`config.mk`:
```
export PLATFORM = asap7
export DESIGN_NAME = vga_timing_gen
export DESIGN_NICKNAME = d
export VERILOG_FILES = /design/src/rtl/vga_timing_gen.sv
export SDC_FILE = /design/constraint.sdc
export NUM_CORES = 1
export LEC_CHECK = 0
export ABC_AREA = 1
export BUFFER_PORTS_ARGS = -buffer_cell BUFx3_ASAP7_75t_R
export CAP_MARGIN = 10
export CORE_ASPECT_RATIO = 2
export CORE_MARGIN = 2.5
export CORE_UTILIZATION = 60
export CORNER = BC
export CTS_BUF_LIST = BUFx2_ASAP7_75t_R
export DETAILED_ROUTE_END_ITERATION = 7
export PLACE_DENSITY_LB_ADDON = 0.25
export SETUP_SLACK_MARGIN = 10.0
export SKIP_CTS_REPAIR_TIMING = 1
export SYNTH_ARGS = -nofsm -noshare
export SYNTH_HDL_FRONTEND = slang
export SYNTH_SLANG_ARGS = --single-unit
```
`constraint.sdc`:
```
# times in ps, capacitances in fF
create_clock -name pixel_clk -period 530 [get_ports pixel_clk]
set_input_delay 79.5 -clock pixel_clk [delete_from_list [all_inputs] [get_ports pixel_clk]]
set_output_delay 79.5 -clock pixel_clk [all_outputs]
set_load 3 [all_outputs]
```
`src/rtl/vga_timing_gen.sv`:
```
// vga_timing_gen: raster scan timing generator for the color mapper.
//
// Walks a (DrawX, DrawY) counter pair across an H_TOTAL x V_TOTAL raster and
// decodes blank, hs and vs for the pixel currently on DrawX/DrawY. hs_d/vs_d
// are one-clock delayed copies for use alongside registered RGB. frame_start
// and vblank_start are single-cycle strobes; frame_count counts frame_start.
//
// Ports:
//   pixel_clk     in   clock
//   reset_n       in   asynchronous active-low reset
//   pixel_en      in   1 = advance one pixel this cycle
//   DrawX[9:0]    out  horizontal count, 0..H_TOTAL-1
//   DrawY[9:0]    out  vertical count, 0..V_TOTAL-1
//   blank         out  1 = visible pixel
//   hs, vs        out  syncs aligned with DrawX/DrawY (asserted = SYNC_ACTIVE)
//   hs_d, vs_d    out  hs/vs delayed one pixel_clk
//   frame_start   out  strobe on entering (0,0)
//   vblank_start  out  strobe on entering (0,V_VISIBLE)
//   frame_count   out  16-bit wrapping count of frame_start events
module vga_timing_gen #(
  parameter int unsigned H_VISIBLE   = 640,
  parameter int unsigned H_FP        = 16,
  parameter int unsigned H_SYNC      = 96,
  parameter int unsigned H_BP        = 48,
  parameter int unsigned V_VISIBLE   = 480,
  parameter int unsigned V_FP        = 10,
  parameter int unsigned V_SYNC      = 2,
  parameter int unsigned V_BP        = 33,
  parameter logic        SYNC_ACTIVE = 1'b0
) (
  input  logic        pixel_clk,
  input  logic        reset_n,
  input  logic        pixel_en,
  output logic [9:0]  DrawX,
  output logic [9:0]  DrawY,
  output logic        blank,
  output logic        hs,
  output logic        vs,
  output logic        hs_d,
  output logic        vs_d,
  output logic        frame_start,
  output logic        vblank_start,
  output logic [15:0] frame_count
);

  localparam int unsigned H_TOTAL = H_VISIBLE + H_FP + H_SYNC + H_BP;
  localparam int unsigned V_TOTAL = V_VISIBLE + V_FP + V_SYNC + V_BP;

  if (H_TOTAL > 1024 || V_TOTAL > 1024 || H_TOTAL == 0 || V_TOTAL == 0) begin : g_bad_geometry
    $error("vga_timing_gen: H_TOTAL/V_TOTAL must be in 1..1024");
  end

  localparam logic [9:0]  H_MAX  = 10'(H_TOTAL - 1);
  localparam logic [9:0]  V_MAX  = 10'(V_TOTAL - 1);
  // Decode bounds are 11 bits so an end bound of exactly 1024 does not wrap.
  localparam logic [10:0] H_VIS  = 11'(H_VISIBLE);
  localparam logic [10:0] V_VIS  = 11'(V_VISIBLE);
  localparam logic [10:0] HS_BEG = 11'(H_VISIBLE + H_FP);
  localparam logic [10:0] HS_END = 11'(H_VISIBLE + H_FP + H_SYNC);
  localparam logic [10:0] VS_BEG = 11'(V_VISIBLE + V_FP);
  localparam logic [10:0] VS_END = 11'(V_VISIBLE + V_FP + V_SYNC);

  logic [9:0]  x_q, x_d, y_q, y_d;
  logic        blank_q, blank_d;
  logic        hs_q, hs_nq, vs_q, vs_nq;
  logic        hs_dly_q, vs_dly_q;
  logic        fs_q, fs_d, vbs_q, vbs_d;
  logic [15:0] fc_q;
  logic [10:0] xw, yw;

  // Next counter position plus a decode of that position, so the registered
  // decode describes the same pixel as the registered counters.
  always_comb begin
    x_d = x_q + 10'd1;
    y_d = y_q;
    if (x_q == H_MAX) begin
      x_d = '0;
      y_d = (y_q == V_MAX) ? '0 : y_q + 10'd1;
    end
    xw      = {1'b0, x_d};
    yw      = {1'b0, y_d};
    blank_d = (xw < H_VIS) && (yw < V_VIS);
    hs_nq   = (xw >= HS_BEG && xw < HS_END) ? SYNC_ACTIVE : ~SYNC_ACTIVE;
    vs_nq   = (yw >= VS_BEG && yw < VS_END) ? SYNC_ACTIVE : ~SYNC_ACTIVE;
    fs_d    = (x_d == '0) && (y_d == '0);
    vbs_d   = (x_d == '0) && (yw == V_VIS);
  end

  always_ff @(posedge pixel_clk or negedge reset_n) begin
    if (!reset_n) begin
      x_q      <= H_MAX;
      y_q      <= V_MAX;
      blank_q  <= 1'b0;
      hs_q     <= ~SYNC_ACTIVE;
      vs_q     <= ~SYNC_ACTIVE;
      hs_dly_q <= ~SYNC_ACTIVE;
      vs_dly_q <= ~SYNC_ACTIVE;
      fs_q     <= 1'b0;
      vbs_q    <= 1'b0;
      fc_q     <= '0;
    end else begin
      hs_dly_q <= hs_q;
      vs_dly_q <= vs_q;
      // Strobes drop on every edge and are only re-armed by an enabled step.
      fs_q     <= 1'b0;
      vbs_q    <= 1'b0;
      if (pixel_en) begin
        x_q     <= x_d;
        y_q     <= y_d;
        blank_q <= blank_d;
        hs_q    <= hs_nq;
        vs_q    <= vs_nq;
        fs_q    <= fs_d;
        vbs_q   <= vbs_d;
        if (fs_d) begin
          fc_q <= fc_q + 16'd1;
        end
      end
    end
  end

  assign DrawX        = x_q;
  assign DrawY        = y_q;
  assign blank        = blank_q;
  assign hs           = hs_q;
  assign vs           = vs_q;
  assign hs_d         = hs_dly_q;
  assign vs_d         = vs_dly_q;
  assign frame_start  = fs_q;
  assign vblank_start = vbs_q;
  assign frame_count  = fc_q;

endmodule

```
=== Word-level counts from Yosys, hierarchy flattened ===
Index checks and enable logic that the tools add are counted.

* Bits in registers: 43
* Memory bits (read-only): 0
* Input port bits: 3
* Memories kept: 0
* RAM bits: 0
* Latch bits: 0

* Shifts and indexed selects: 0
* Eq/ne operators: 3
* Multipliers: 0
* Bitwise logic cells: 0
* Div/mod/pow operators: 0
* Reduce and logical (&&, ||, !) cells: 8
* Muxes and demuxes: 7
* $lt $le $gt $ge: 6
* Add/subtract/negate cells: 3

{| class="wikitable"
|+ Operator list
! cell !! number
|-
| two-way mux 10 bit || 3
|-
| adder 10 x 1 -> 10 bit, second input constant || 2
|-
| == test 10 bit, second input constant || 2
|-
| zero test 10 bit || 2
|-
| less-than comparator 10 bit, second input constant || 2
|-
| less-than comparator 10 x 9 -> 1 bit, second input constant || 2
|-
| adder 16 x 1 -> 16 bit, second input constant || 1
|-
| == test 10 x 9 -> 1 bit, second input constant || 1
|-
| greater-or-equal comparator 10 bit, second input constant || 1
|-
| greater-or-equal comparator 10 x 9 -> 1 bit, second input constant || 1
|-
| logical AND 1 bit || 5
|-
| two-way mux 1 bit || 4
|-
| AND reduction 2 bit || 1
|}

=== Longest topological paths before layout ===
Gate-level depths: netlist (run 1).

* Depth in word-level cells: 6
* Mapped depth: 15
* Mapped depth without buffers: 13

=== Worst setup path after synthesis (run 1) ===
No wires, ideal clock.

* Kind: register to register
* Start: register x_q[1] (netlist: DrawX[1])
* End: register fc_q[14] (netlist: frame_count[14])
* Data required time: 515.0 ps
* Slack: 261.8 ps
* Arrival time: 253.2 ps
* Path buffers: 1
* Cell stages (with the launch flop): 14
* Cell sequence: DFFASRHQNx1 NOR2x2 NAND2x2 INVx6 NAND2x2 OAI21x1 INVx1 NOR2x1 NAND2x1 NOR2x1 NAND2x2 BUFx12f OAI21x1 NAND2x2

* Word-level cells in the longest chain between the ends: 5

{| class="wikitable"
|+ Ends and longest elaborated chain
! what !! RTL line !! text
|-
| start, declared || 63 || <nowiki>logic [9:0] x_q, x_d, y_q, y_d;</nowiki>
|-
| start signal, assigned || 91 || <nowiki>x_q <= H_MAX;</nowiki>
|-
| start signal, assigned || 108 || <nowiki>x_q <= x_d;</nowiki>
|-
| adder 10 x 1 -> 10 bit or == test 10 bit (tied branches) || 74, 76 ||
|-
| two-way mux 10 bit || 76 || <nowiki>if (x_q == H_MAX) begin</nowiki>
|-
| zero test 10 bit || 85 || <nowiki>fs_d = (x_d == '0) && (y_d == '0);</nowiki>
|-
| logical AND 1 bit (*) || 85 ||
|-
| AND reduction 2 bit (no line) (*) || -- ||
|-
| end signal, assigned || 116 || <nowiki>fc_q <= fc_q + 16'd1;</nowiki>
|-
| end, declared || 68 || <nowiki>logic [15:0] fc_q;</nowiki>
|}

Every way passes the cells marked *; elsewhere a longest branch is shown, timed or not.
A chain may end at the register's enable or synchronous reset.

=== Worst setup path in the final report (run 1) ===
* Start: register x_q[1] (netlist: DrawX[1])
* End: register fc_q[8] (netlist: frame_count[8])

The elaborated chain is that of the path after synthesis.

==> results of run 1 <==
-- sequential cells by signal, indices dropped and copies added, names as in the netlist --
signal        count
hs_d              1
blank             1
frame_count      16
DrawX            10
vs_d              1
hs                1
frame_start       1
vs                1
vblank_start      1
DrawY            10
-- logic make-up after synthesis --
family,after synthesis
simple gates,170
xor+xnor,32
buf+inv,82
compound gates,68
other cells,1
flops,43
-- cells in the final DEF (no fill, tap or decap), drive strengths merged --
master | synthesis | routed
NAND2 | 57 | 57
INV | 65 | 68
BUF | 17 | 50
OA22 | 1 | 1
TIEHI | 1 | 43
AOI211 | 1 | 1
AND4 | 2 | 2
DFFASRHQN | 43 | 43
OA21 | 2 | 2
OR4 | 1 | 1
OAI21 | 31 | 31
XNOR2 | 1 | 1
XOR2 | 31 | 31
AOI22 | 2 | 2
NAND3 | 27 | 27
AO21 | 16 | 16
NOR3 | 5 | 5
NOR2 | 66 | 66
AND2 | 6 | 6
AOI21 | 15 | 15
AND3 | 6 | 6
-- metal layers --
| metal | share of wire, % | GRT usage (%) | vias to the layer above | routed length [um] |
|---|---|---|---|---|
| M7 | 0 | 0 | - | 0 |
| M6 | 0 | 0 | 0 | 0 |
| M5 | 2.4 | 1.465 | 0 | 24 |
| M4 | 6.5 | 1.816 | 29 | 64 |
| M3 | 59 | 13.56 | 106 | 579 |
| M2 | 32 | 10.69 | 1836 | 315 |
| M1 | - | - | 1319 | - |
-- synth_stat cells --
master	count	share of area [%]
NOR2x1	54	8.6
INVx1	47	3.7
DFFASRHQNx1	43	30
NAND2x1	40	6.4
OAI21x1	31	6.6
XOR2x2	31	9.0
NAND2x2	17	4.5
AO21x1	15	2.4
AOI21x1	15	3.2
NAND3x1	15	4.4
INVx2	12	1.3
NAND3x2	12	6.4
NOR2x2	12	3.2
BUFx2	7	0.93
AND2x2	6	0.95
AND3x1	6	0.95
BUFx3	4	0.64
NOR3x1	4	1.2
BUFx6f	3	0.79
INVx6	3	0.64
AND4x1	2	0.37
AOI22x1	2	0.53
BUFx12f	2	0.95
INVx3	2	0.26
OA21x2	2	0.37
AO21x2	1	0.19
AOI211x1	1	0.32
BUFx8	1	0.32
INVx4	1	0.16
NOR3x2	1	0.53
OA22x2	1	0.26
OR4x2	1	0.21
TIEHIx1	1	0.079
XNOR2x2	1	0.29
-- power groups by stage --
stage / Combinational, mW / Clock [mW] / Sequential (mW)
finish: 0.201 / 0.0565 / 0.146
global route: 0.210 / 0.0616 / 0.148
CTS: 0.203 / 0.0580 / 0.146
detailed placement: 0.202 / 0 / 0.149
global placement: 0.200 / 0 / 0.148
floorplan: 0.189 / 0 / 0.130
-- worst max-delay path: stages (launching register included) --
cell and delay [ps]:
DFFASRHQNx1 61, NOR2x2 16, NAND2x2 28, NOR2x2 16, NAND2x1 15, NOR2x1 16, AO21x2 26, NAND2x2 38
INVx3 54, NAND3x1 30, NAND2x1 8
-- area by class of cell --
type | count | area (um^2) | share of cell area, %
tap | 98 | 2.858 | 4.590
clock inverter | 3 | 0.1895 | 0.3044
sequential | 43 | 16.30 | 26.18
tie | 43 | 1.881 | 3.021
timing repair buffer | 45 | 3.937 | 6.323
multi-input combinational | 270 | 33.39 | 53.63
inverter | 65 | 3.339 | 5.363
clock buffer | 5 | 0.3645 | 0.5855
-- how the worst max path moves through the flow --
stage                     startpoint               to  depth (start not counted)
after floorplan             DrawX[1]  frame_count[14]                         13
after global placement      DrawX[1]   frame_count[4]                         10
after detailed placement    DrawX[1]   frame_count[8]                         10
after CTS                   DrawX[1]   frame_count[6]                         10
after global routing        DrawX[1]   frame_count[5]                         10
final                       DrawX[1]   frame_count[8]                         10
==> results.py, run 1 <==
metrics = {
    "run_status": {
        "status": "completed",
    },
    "timing": {
        "fin_crit_sh_pct": 62.09,
        "tightest_slew_ps": 124.6,
        "fin_hold_ws_ps": 37.02,
        "setup_ws_ps": 200.9,
        "clock.fmax_mhz": 3039,
        "rsz0062_at_grt": "false",
        "slew_violations": 0,
        "hold_violations": 0,
        "relSlewSlack_pct": 61.07,
        "min_period_ps": 329.1,
        "skew_ps": 3.971,
        "setup_tns_ps": 0,
        "finalSetupViolations": 0,
    },
    "worst_setup_path": {
        "startpoint_type": "register",
        "arrival_ps": 367,
        "crit_type": "register to register",
        "worstReg2RegStart": "DrawX[1]",
        "reg2reg_to": "frame_count[8]",
        "critPathRequiredTime_ps": 568,
        "crit_path_end_kind": "register",
        "path_max_fanout": 18,
        "reg2regPathDepth": 10,
        "r2r_setup_slack_ps": 201,
    },
    "detailed_routing": {
        "drt_iter0_markers": 63,
        "final_antenna_net_count": 0,
        "drt-wirelength-per-cell_um": 1.720,
        "dr.pass1.iters": 4,
        "wl_um": 984,
        "viasPerCell": 5.752,
        "vias": 3290,
        "drc": 0,
    },
    "placed_design": {
        "dp_cells": 564,
        "post-dp-hpwl_um": 820.9,
        "io_buffers": 45,
        "placed_cell_area_um2": 61.70,
        "pre_cts_slack_ps": 210.3,
        "gp_congestion": 0.5621,
    },
    "run": {
        "drv_cap": 0,
    },
    "synthesis": {
        "synthAdderAreaFrac_pct": 0,
        "synth_comb_area_leader": "simple AND/OR/NAND/NOR gates",
        "synth_seq_cells": 43,
        "synth_area_per_cell_um2": 0.1391,
        "synth_xor_area_share_pct": 9.320,
        "yosys.area_share.simple_pct": 37.52,
        "synth_compound_area_share_pct": 13.79,
        "synth_cell_types": 34,
        "yosysSeqAreaShare_pct": 29.60,
        "syn_area_um2": 55.07,
        "ys_warn_count": 1,
        "synthCells": 396,
    },
    "die": {
        "dieArea_um2": 218.4,
        "initial_core_util_pct": 62.16,
        "die_h_um": 18.55,
        "fp.coreArea_um2": 88.59,
        "die_x_um": 11.77,
        "ios": 46,
        "fp-row-count": 49,
    },
    "global_routing": {
        "grt_max_degree": 44,
        "grt_pass1_wl_mm": 1.652,
        "grt.total_usage_pct": 5.766,
        "grt_pass1_vias": 3360,
        "grt-ovfl-total": 0,
    },
    "clock_tree": {
        "cts_tree": "done",
        "clock_latency_ps": 41,
        "cts.reportedPaths.clkPinSlew_ps": 30,
        "h-tree-depth": 2,
        "clockRootBuffer": "BUFx2",
        "numCtsBuffers": 5,
        "clockBufferDepth": 2,
        "cts_sinks": 43,
    },
    "power_and_ir_drop": {
        "total_power_mw": 0.4035,
        "netSwitchingFraction_pct": 48.07,
        "power_density_nw_per_um2": 6482,
        "clockPowerShare_pct": 14.0,
        "seqPwrFrac_pct": 36.2,
        "power_frac_comb_pct": 49.8,
        "ir_drop_mv": 1.861,
        "p_int_mw": 0.2095,
        "power_switching_mw": 0.1940,
        "leakage_nw": 33.61,
    },
    "final_layout": {
        "final_util_pct": 70.28,
        "area_delta_synth_final_pct": 13.05,
        "nets": 476,
        "fill_cells": 499,
        "final-instance-count-excl-fill": 572,
        "drive_above_1_share_pct": 32.91,
        "num_antenna_cells": 0,
        "final_area_um2": 62.26,
    },
    "min_path": {
        "hp-class": "register to register",
        "hold_end": "hs_d",
        "worstHoldPathCells": 1,
        "min_from": "hs",
    },
}
No activity file was read; power rests on OpenSTA's default activity.
==> inputs of run 2 (changes only) <==
--- a/config.mk
+++ b/config.mk
@@ -5,12 +5,12 @@
 export SDC_FILE = /design/constraint.sdc
 export NUM_CORES = 1
 export LEC_CHECK = 0
-export ABC_AREA = 1
+export ABC_AREA = 0
 export BUFFER_PORTS_ARGS = -buffer_cell BUFx3_ASAP7_75t_R
 export CAP_MARGIN = 10
 export CORE_ASPECT_RATIO = 2
 export CORE_MARGIN = 2.5
-export CORE_UTILIZATION = 60
+export CORE_UTILIZATION = 53
 export CORNER = BC
 export CTS_BUF_LIST = BUFx2_ASAP7_75t_R
 export DETAILED_ROUTE_END_ITERATION = 7
==> constraint.sdc (replaced) <==
# times in ps, capacitances in fF
create_clock -name pixel_clk -period 280 [get_ports pixel_clk]
set_input_delay 42 -clock pixel_clk [delete_from_list [all_inputs] [get_ports pixel_clk]]
set_output_delay 42 -clock pixel_clk [all_outputs]
set_load 3 [all_outputs]
==> run 2 against run 1 <==
  * Count of clock-buffer cells in the layout did not move
  * Largest cell class unchanged
  * First-iteration DRC count rose by 7.9%
  * Routed wire length shrank 17%
  * Maximum frequency rose by 23%
  * Global-route usage decreased by 0.51 points
==> results.py, run 2 <==
metrics = {
    "run_status": {
        "status": "completed",
    },
    "die": {
        "dieArea_um2": 186.7,
        "initial_core_util_pct": 55.20,
        "die_x_um": 10.99,
        "fp.coreArea_um2": 68.96,
        "die_h_um": 16.98,
        "fp-row-count": 43,
        "ios": 46,
    },
    "worst_setup_path": {
        "arrival_ps": 296,
        "critPathMostFrequentCell": "XNOR2x2",
        "r2r_setup_slack_ps": 13,
        "startpoint_type": "register",
        "crit_buf_inv": 0,
        "crit_slowest_cell": "DFFASRHQNx1",
        "crit_chain": "OR4x1 > OR5x1 > XNOR2x2 > OA211x2 > AND5x1 > XNOR2x2",
        "crit_path_end_kind": "register",
        "path_max_fanout": 12,
        "worstReg2RegStart": "DrawY[3]",
        "reg2reg_to": "frame_count[12]",
        "reg2regPathDepth": 6,
        "path_depth": 6,
        "slowest_delay_ps": 58,
        "critPathRequiredTime_ps": 309,
        "cp_top_family": "simple AND/OR/NAND/NOR gates",
        "crit_type": "register to register",
    },
    "synthesis": {
        "synth_cell_types": 32,
        "yosys.area.top_type": "DFFASRHQNx1",
        "synth_commonest_cells": "INVx1 (54), DFFASRHQNx1 (43), XNOR2x2 (21), OR3x1 (15), AND4x1 (14)",
        "synth_seq_cells": 43,
        "ys_warn_count": 1,
        "synth_area_per_cell_um2": 0.1384,
        "synthMostInstantiatedCell": "INVx1",
        "synth_ff_type": "DFFASRHQNx1",
        "syn_area_um2": 38.07,
        "synth_top_area_share_pct": 42.82,
        "yosysSeqAreaShare_pct": 42.82,
        "synthCells": 275,
        "ys_top_cells_by_area": "DFFASRHQNx1 (43%), XNOR2x2 (8.8%), INVx1 (6.2%)",
        "async_flop_share_pct": 100.0,
    },
    "placed_design": {
        "post-dp-hpwl_um": 667.4,
        "gp_congestion": 0.5360,
        "dp_cells": 450,
        "io_buffers": 45,
    },
    "detailed_routing": {
        "drc": 0,
        "final_antenna_net_count": 0,
        "wl_m2_um": 229,
        "m3_length_um": 491,
        "viasPerCell": 6.100,
        "wl_um": 815,
        "dr.pass1.iters": 4,
        "drt_iter0_markers": 68,
        "vias": 2794,
        "m4_length_um": 62,
        "drt-wirelength-per-cell_um": 1.779,
    },
    "global_routing": {
        "grt_pass1_wl_mm": 1.251,
        "grt_pass1_vias": 2597,
        "grt-ovfl-total": 0,
        "grt_max_degree": 44,
        "grt.total_usage_pct": 5.254,
    },
    "clock_tree": {
        "numCtsBuffers": 5,
        "clock_latency_ps": 41,
        "cts_tree": "done",
        "cts_sinks": 43,
        "h-tree-depth": 2,
        "cts.reportedPaths.clkPinSlew_ps": 27,
        "clockRootBuffer": "BUFx2",
        "clockBufferDepth": 2,
    },
    "final_layout": {
        "fill_cells": 413,
        "nets": 375,
        "area_delta_synth_final_pct": 23.63,
        "multi_input_area_um2": 17.88,
        "regArea_um2": 16.30,
        "largest_reg_flops": 16,
        "final_common_cell": "BUFx3",
        "final-instance-count-excl-fill": 458,
        "final_cell_mix": "BUFx3 (64), INVx1 (54), DFFASRHQNx1 (43), TIEHIx1 (43), XNOR2x2 (21)",
        "num_antenna_cells": 0,
        "final_util_pct": 68.25,
        "drive_above_1_share_pct": 34.95,
    },
    "timing": {
        "skew_ps": 4.626,
        "tightest_slew_ps": 135.0,
        "finalSetupViolations": 0,
        "rsz0062_at_grt": "false",
        "relSlewSlack_pct": 57.81,
        "hold_violations": 0,
        "slew_violations": 0,
        "clock.fmax_mhz": 3747,
        "setup_tns_ps": 0,
        "min_period_ps": 266.9,
        "fin_crit_sh_pct": 95.30,
    },
    "power_and_ir_drop": {
        "power_frac_comb_pct": 51.5,
        "ir_drop_mv": 5.562,
        "netSwitchingFraction_pct": 41.10,
        "p_int_mw": 0.5021,
        "power_density_nw_per_um2": 18120,
        "seqPwrFrac_pct": 36.9,
        "leakage_nw": 28.98,
        "clockPowerShare_pct": 11.6,
        "power_switching_mw": 0.3505,
    },
    "run": {
        "drv_cap": 0,
    },
    "min_path": {
        "hp-class": "input pin to asynchronous set/reset pin",
    },
}
==> run 2: cell count changes after synthesis, sizes merged, moves of 10 or more <==
cell and change:
AND4 +12, AOI21 -12, INV -10, NAND2 -49
NAND3 -26, NOR2 -55, OA211 +10, OAI21 -23
OR3 +15, OR4 +12, XNOR2 +23, XOR2 -31
==> run 2: how the worst max path moves through the flow <==
stage	from	to	slack [ps]
floorplan	DrawX[4]	frame_count[5]	16
global placement	DrawY[2]	frame_count[12]	21
detailed placement	DrawY[2]	frame_count[12]	17
CTS	DrawY[3]	frame_count[12]	14
global route	DrawY[3]	frame_count[12]	9
finish	DrawY[3]	frame_count[12]	13
==> run 2: power groups by stage <==
stage / Combinational, mW / Clock (mW) / Sequential [mW]
after detailed placement: 0.440 / 0 / 0.321
after global placement: 0.438 / 0 / 0.320
after floorplan: 0.333 / 0 / 0.306
final: 0.439 / 0.0986 / 0.315
after global routing: 0.458 / 0.108 / 0.319
after CTS: 0.441 / 0.100 / 0.315
==> run 2: through the flow <==
stage               hold slack (ps)  cell area (um^2)  worst slack [ps]  total power [mW]
finish                        2.551             47.06             13.15            0.8526
global route                  3.735             47.06             9.161            0.8840
CTS                           11.56             46.98             13.90            0.8564
detailed placement            38.83             46.50             17.42            0.7611
global placement              38.97             46.50             21.25            0.7582
floorplan                     16.21             39.91             15.67            0.6381
==> run 2: logic make-up (layout without fill, tap and decap cells) <==
| family | after synthesis | in the layout | share of synthesized area [%] |
|---|---|---|---|
| AO/OA/AOI/OAI | 41 | 41 | 12.33 |
| XOR/XNOR | 24 | 24 | 10.23 |
| flip-flops | 43 | 43 | 42.82 |
| AND/OR/NAND/NOR | 95 | 95 | 24.40 |
| buffers and inverters | 71 | 126 | 10.11 |
| other | 1 | 43 | 0.1149 |
==> run 2: cell type report <==
class                   instances  share of cell area (%)
multi-input cells             160                   37.98
tie cells                      43                   3.996
inverters                      55                   5.143
repair buffers                 64                   11.90
flip-flops and latches         43                   34.63
clock buffers                   5                  0.7745
clock inverters                 2                  0.2478
well taps                      86                   5.328
==> run 2: per-layer routing <==
metal	track usage [%]	vias to the layer above	share of wire (%)
M7	0	-	0
M6	0	0	0
M5	1.806	0	3.8
M4	2.199	29	7.6
M3	13.31	128	60
M2	7.787	1567	28
M1	-	1070	-
==> inputs of run 3 (changes only) <==
==> constraint.sdc (replaced) <==
# times in ps, capacitances in fF
create_clock -name pixel_clk -period 280 [get_ports pixel_clk]
set_input_delay 14 -clock pixel_clk [delete_from_list [all_inputs] [get_ports pixel_clk]]
set_output_delay 14 -clock pixel_clk [all_outputs]
set_load 3 [all_outputs]
==> run 3 against run 2 <==
  * Die area is the same
  * Non-clock buffer count grew 5
  * Largest power group unchanged
  * Combinational power is essentially flat
  * Global-route usage is the same
  * Final area grew 0.77%
  * Sequential power is essentially flat
  * Power grew 0.12%
  * First-iteration DRC count is the same
  * Utilization grew 0.53 points
  * Clock skew is essentially flat
==> results.py, run 3 (same netlist as run 2, synthesis figures left out) <==
metrics = {
    "run_status": {
        "status": "completed",
    },
    "die": {
        "die_h_um": 16.98,
        "dieArea_um2": 186.7,
        "initial_core_util_pct": 55.20,
        "fp.coreArea_um2": 68.96,
        "fp-row-count": 43,
        "die_x_um": 10.99,
        "ios": 46,
    },
    "worst_setup_path": {
        "crit_type": "register to register",
        "path_max_fanout": 12,
        "critPathRequiredTime_ps": 309,
        "crit_chain": "OR4x1 > OR5x1 > XNOR2x2 > OA211x2 > AND5x1 > XNOR2x2",
        "startpoint_type": "register",
        "arrival_ps": 296,
        "cp_top_family": "simple AND/OR/NAND/NOR gates",
        "crit_slowest_cell": "DFFASRHQNx1",
        "crit_buf_inv": 0,
        "crit_path_end_kind": "register",
        "slowest_delay_ps": 58,
        "critPathMostFrequentCell": "XNOR2x2",
    },
    "final_layout": {
        "final_cell_mix": "BUFx3 (64), INVx1 (54), DFFASRHQNx1 (43), TIEHIx1 (43), XNOR2x2 (21)",
        "regArea_um2": 16.30,
        "area_delta_synth_final_pct": 24.59,
        "largest_reg_flops": 16,
        "final_common_cell": "BUFx3",
        "num_antenna_cells": 0,
        "multi_input_area_um2": 17.88,
        "fill_cells": 410,
        "nets": 380,
        "drive_above_1_share_pct": 35.81,
    },
    "clock_tree": {
        "numCtsBuffers": 5,
        "h-tree-depth": 2,
        "clockBufferDepth": 2,
        "cts_tree": "done",
        "clockRootBuffer": "BUFx2",
        "cts_sinks": 43,
        "clock_latency_ps": 41,
        "cts.reportedPaths.clkPinSlew_ps": 26,
    },
    "global_routing": {
        "grt-ovfl-total": 0,
        "grt_pass1_vias": 2597,
        "grt_max_degree": 44,
        "grt_pass1_wl_mm": 1.251,
        "grt.total_usage_pct": 5.254,
    },
    "placed_design": {
        "pre_cts_slack_ps": 17.42,
        "post-dp-hpwl_um": 667.4,
        "io_buffers": 45,
        "gp_congestion": 0.5360,
    },
    "detailed_routing": {
        "wl_um": 827,
        "drc": 0,
        "drt_iter0_markers": 68,
        "final_antenna_net_count": 0,
        "vias": 2820,
        "viasPerCell": 6.091,
        "drt-wirelength-per-cell_um": 1.786,
        "dr.pass1.iters": 4,
    },
    "power_and_ir_drop": {
        "power_switching_mw": 0.3505,
        "p_int_mw": 0.5032,
        "clockPowerShare_pct": 11.6,
        "power_density_nw_per_um2": 18000,
        "netSwitchingFraction_pct": 41.05,
        "power_frac_comb_pct": 51.6,
        "ir_drop_mv": 5.550,
        "leakage_nw": 29.20,
        "seqPwrFrac_pct": 36.8,
    },
    "timing": {
        "tightest_slew_ps": 110.6,
        "setup_ws_ps": 13.05,
        "skew_ps": 4.669,
        "rsz0062_at_grt": "false",
        "hold_violations": 0,
        "clock.fmax_mhz": 3746,
        "finalSetupViolations": 0,
        "relSlewSlack_pct": 65.43,
        "setup_tns_ps": 0,
        "min_period_ps": 267.0,
        "slew_violations": 0,
        "fin_crit_sh_pct": 95.34,
    },
    "min_path": {
        "hp-class": "input pin to asynchronous set/reset pin",
    },
    "run": {
        "drv_cap": 0,
    },
}
## run 3: cell types whose count changed in the layout (fill, tap and decap cells not counted), sizes merged
cell | previous run | this run
BUF | 69 | 74
## run 3: metrics by stage
| stage | area, um^2 | util, % | hold WS [ps] | std cells | power, mW |
|---|---|---|---|---|---|
| 6_report | 47.43 | 68.77 | 7.722 | 463 | 0.8537 |
| 2_1_floorplan | 39.91 | - | -11.79 | 317 | 0.6381 |
| 3_3_place_gp | 46.50 | 67.42 | 31.31 | 450 | 0.7582 |
| 5_1_grt | 47.43 | 68.77 | 1.892 | 463 | 0.8857 |
| 4_1_cts | 46.98 | 68.12 | -16.44 | 457 | 0.8564 |
| 3_5_place_dp | 46.50 | 67.42 | 31.90 | 450 | 0.7611 |
## run 3: worst min-delay path: cells and delay by family
family	cells	cell delay, ps
buffers and inverters	3	52
## run 3: layer usage
layer  track usage (%)  routed length, um
M7                   0                  0
M6                   0                  0
M5               1.806                 31
M4               2.199                 64
M3               13.31                496
M2               7.787                233
## run 3: worst paths after layout
path,from,endpoint,slack [ps],depth (start not counted)
min in group pixel_clk,pixel_en,DrawX[0],9,3
max in group asynchronous,reset_n,DrawY[2],223,3
hold / removal,reset_n,DrawY[4],8,3
hold reg to reg,blank,blank,39,1
setup / recovery,DrawY[3],frame_count[12],13,6
setup reg to reg,DrawY[3],frame_count[12],13,6
## run 3: power by group through the flow
stage | Clock, mW | Combinational [mW] | Sequential, mW
finish | 0.0986 | 0.441 | 0.314
global route | 0.108 | 0.460 | 0.318
CTS | 0.100 | 0.441 | 0.315
detailed placement | 0 | 0.440 | 0.321
global placement | 0 | 0.438 | 0.320
floorplan | 0 | 0.333 | 0.306
## run 3: area by class of cell
class | count | share of cell area (%)
flip-flops and latches | 43 | 34.37
clock inverters | 2 | 0.2459
repair buffers | 69 | 12.57
multi-input cells | 160 | 37.69
tie cells | 43 | 3.966
clock buffers | 5 | 0.7685
well taps | 86 | 5.287
inverters | 55 | 5.103
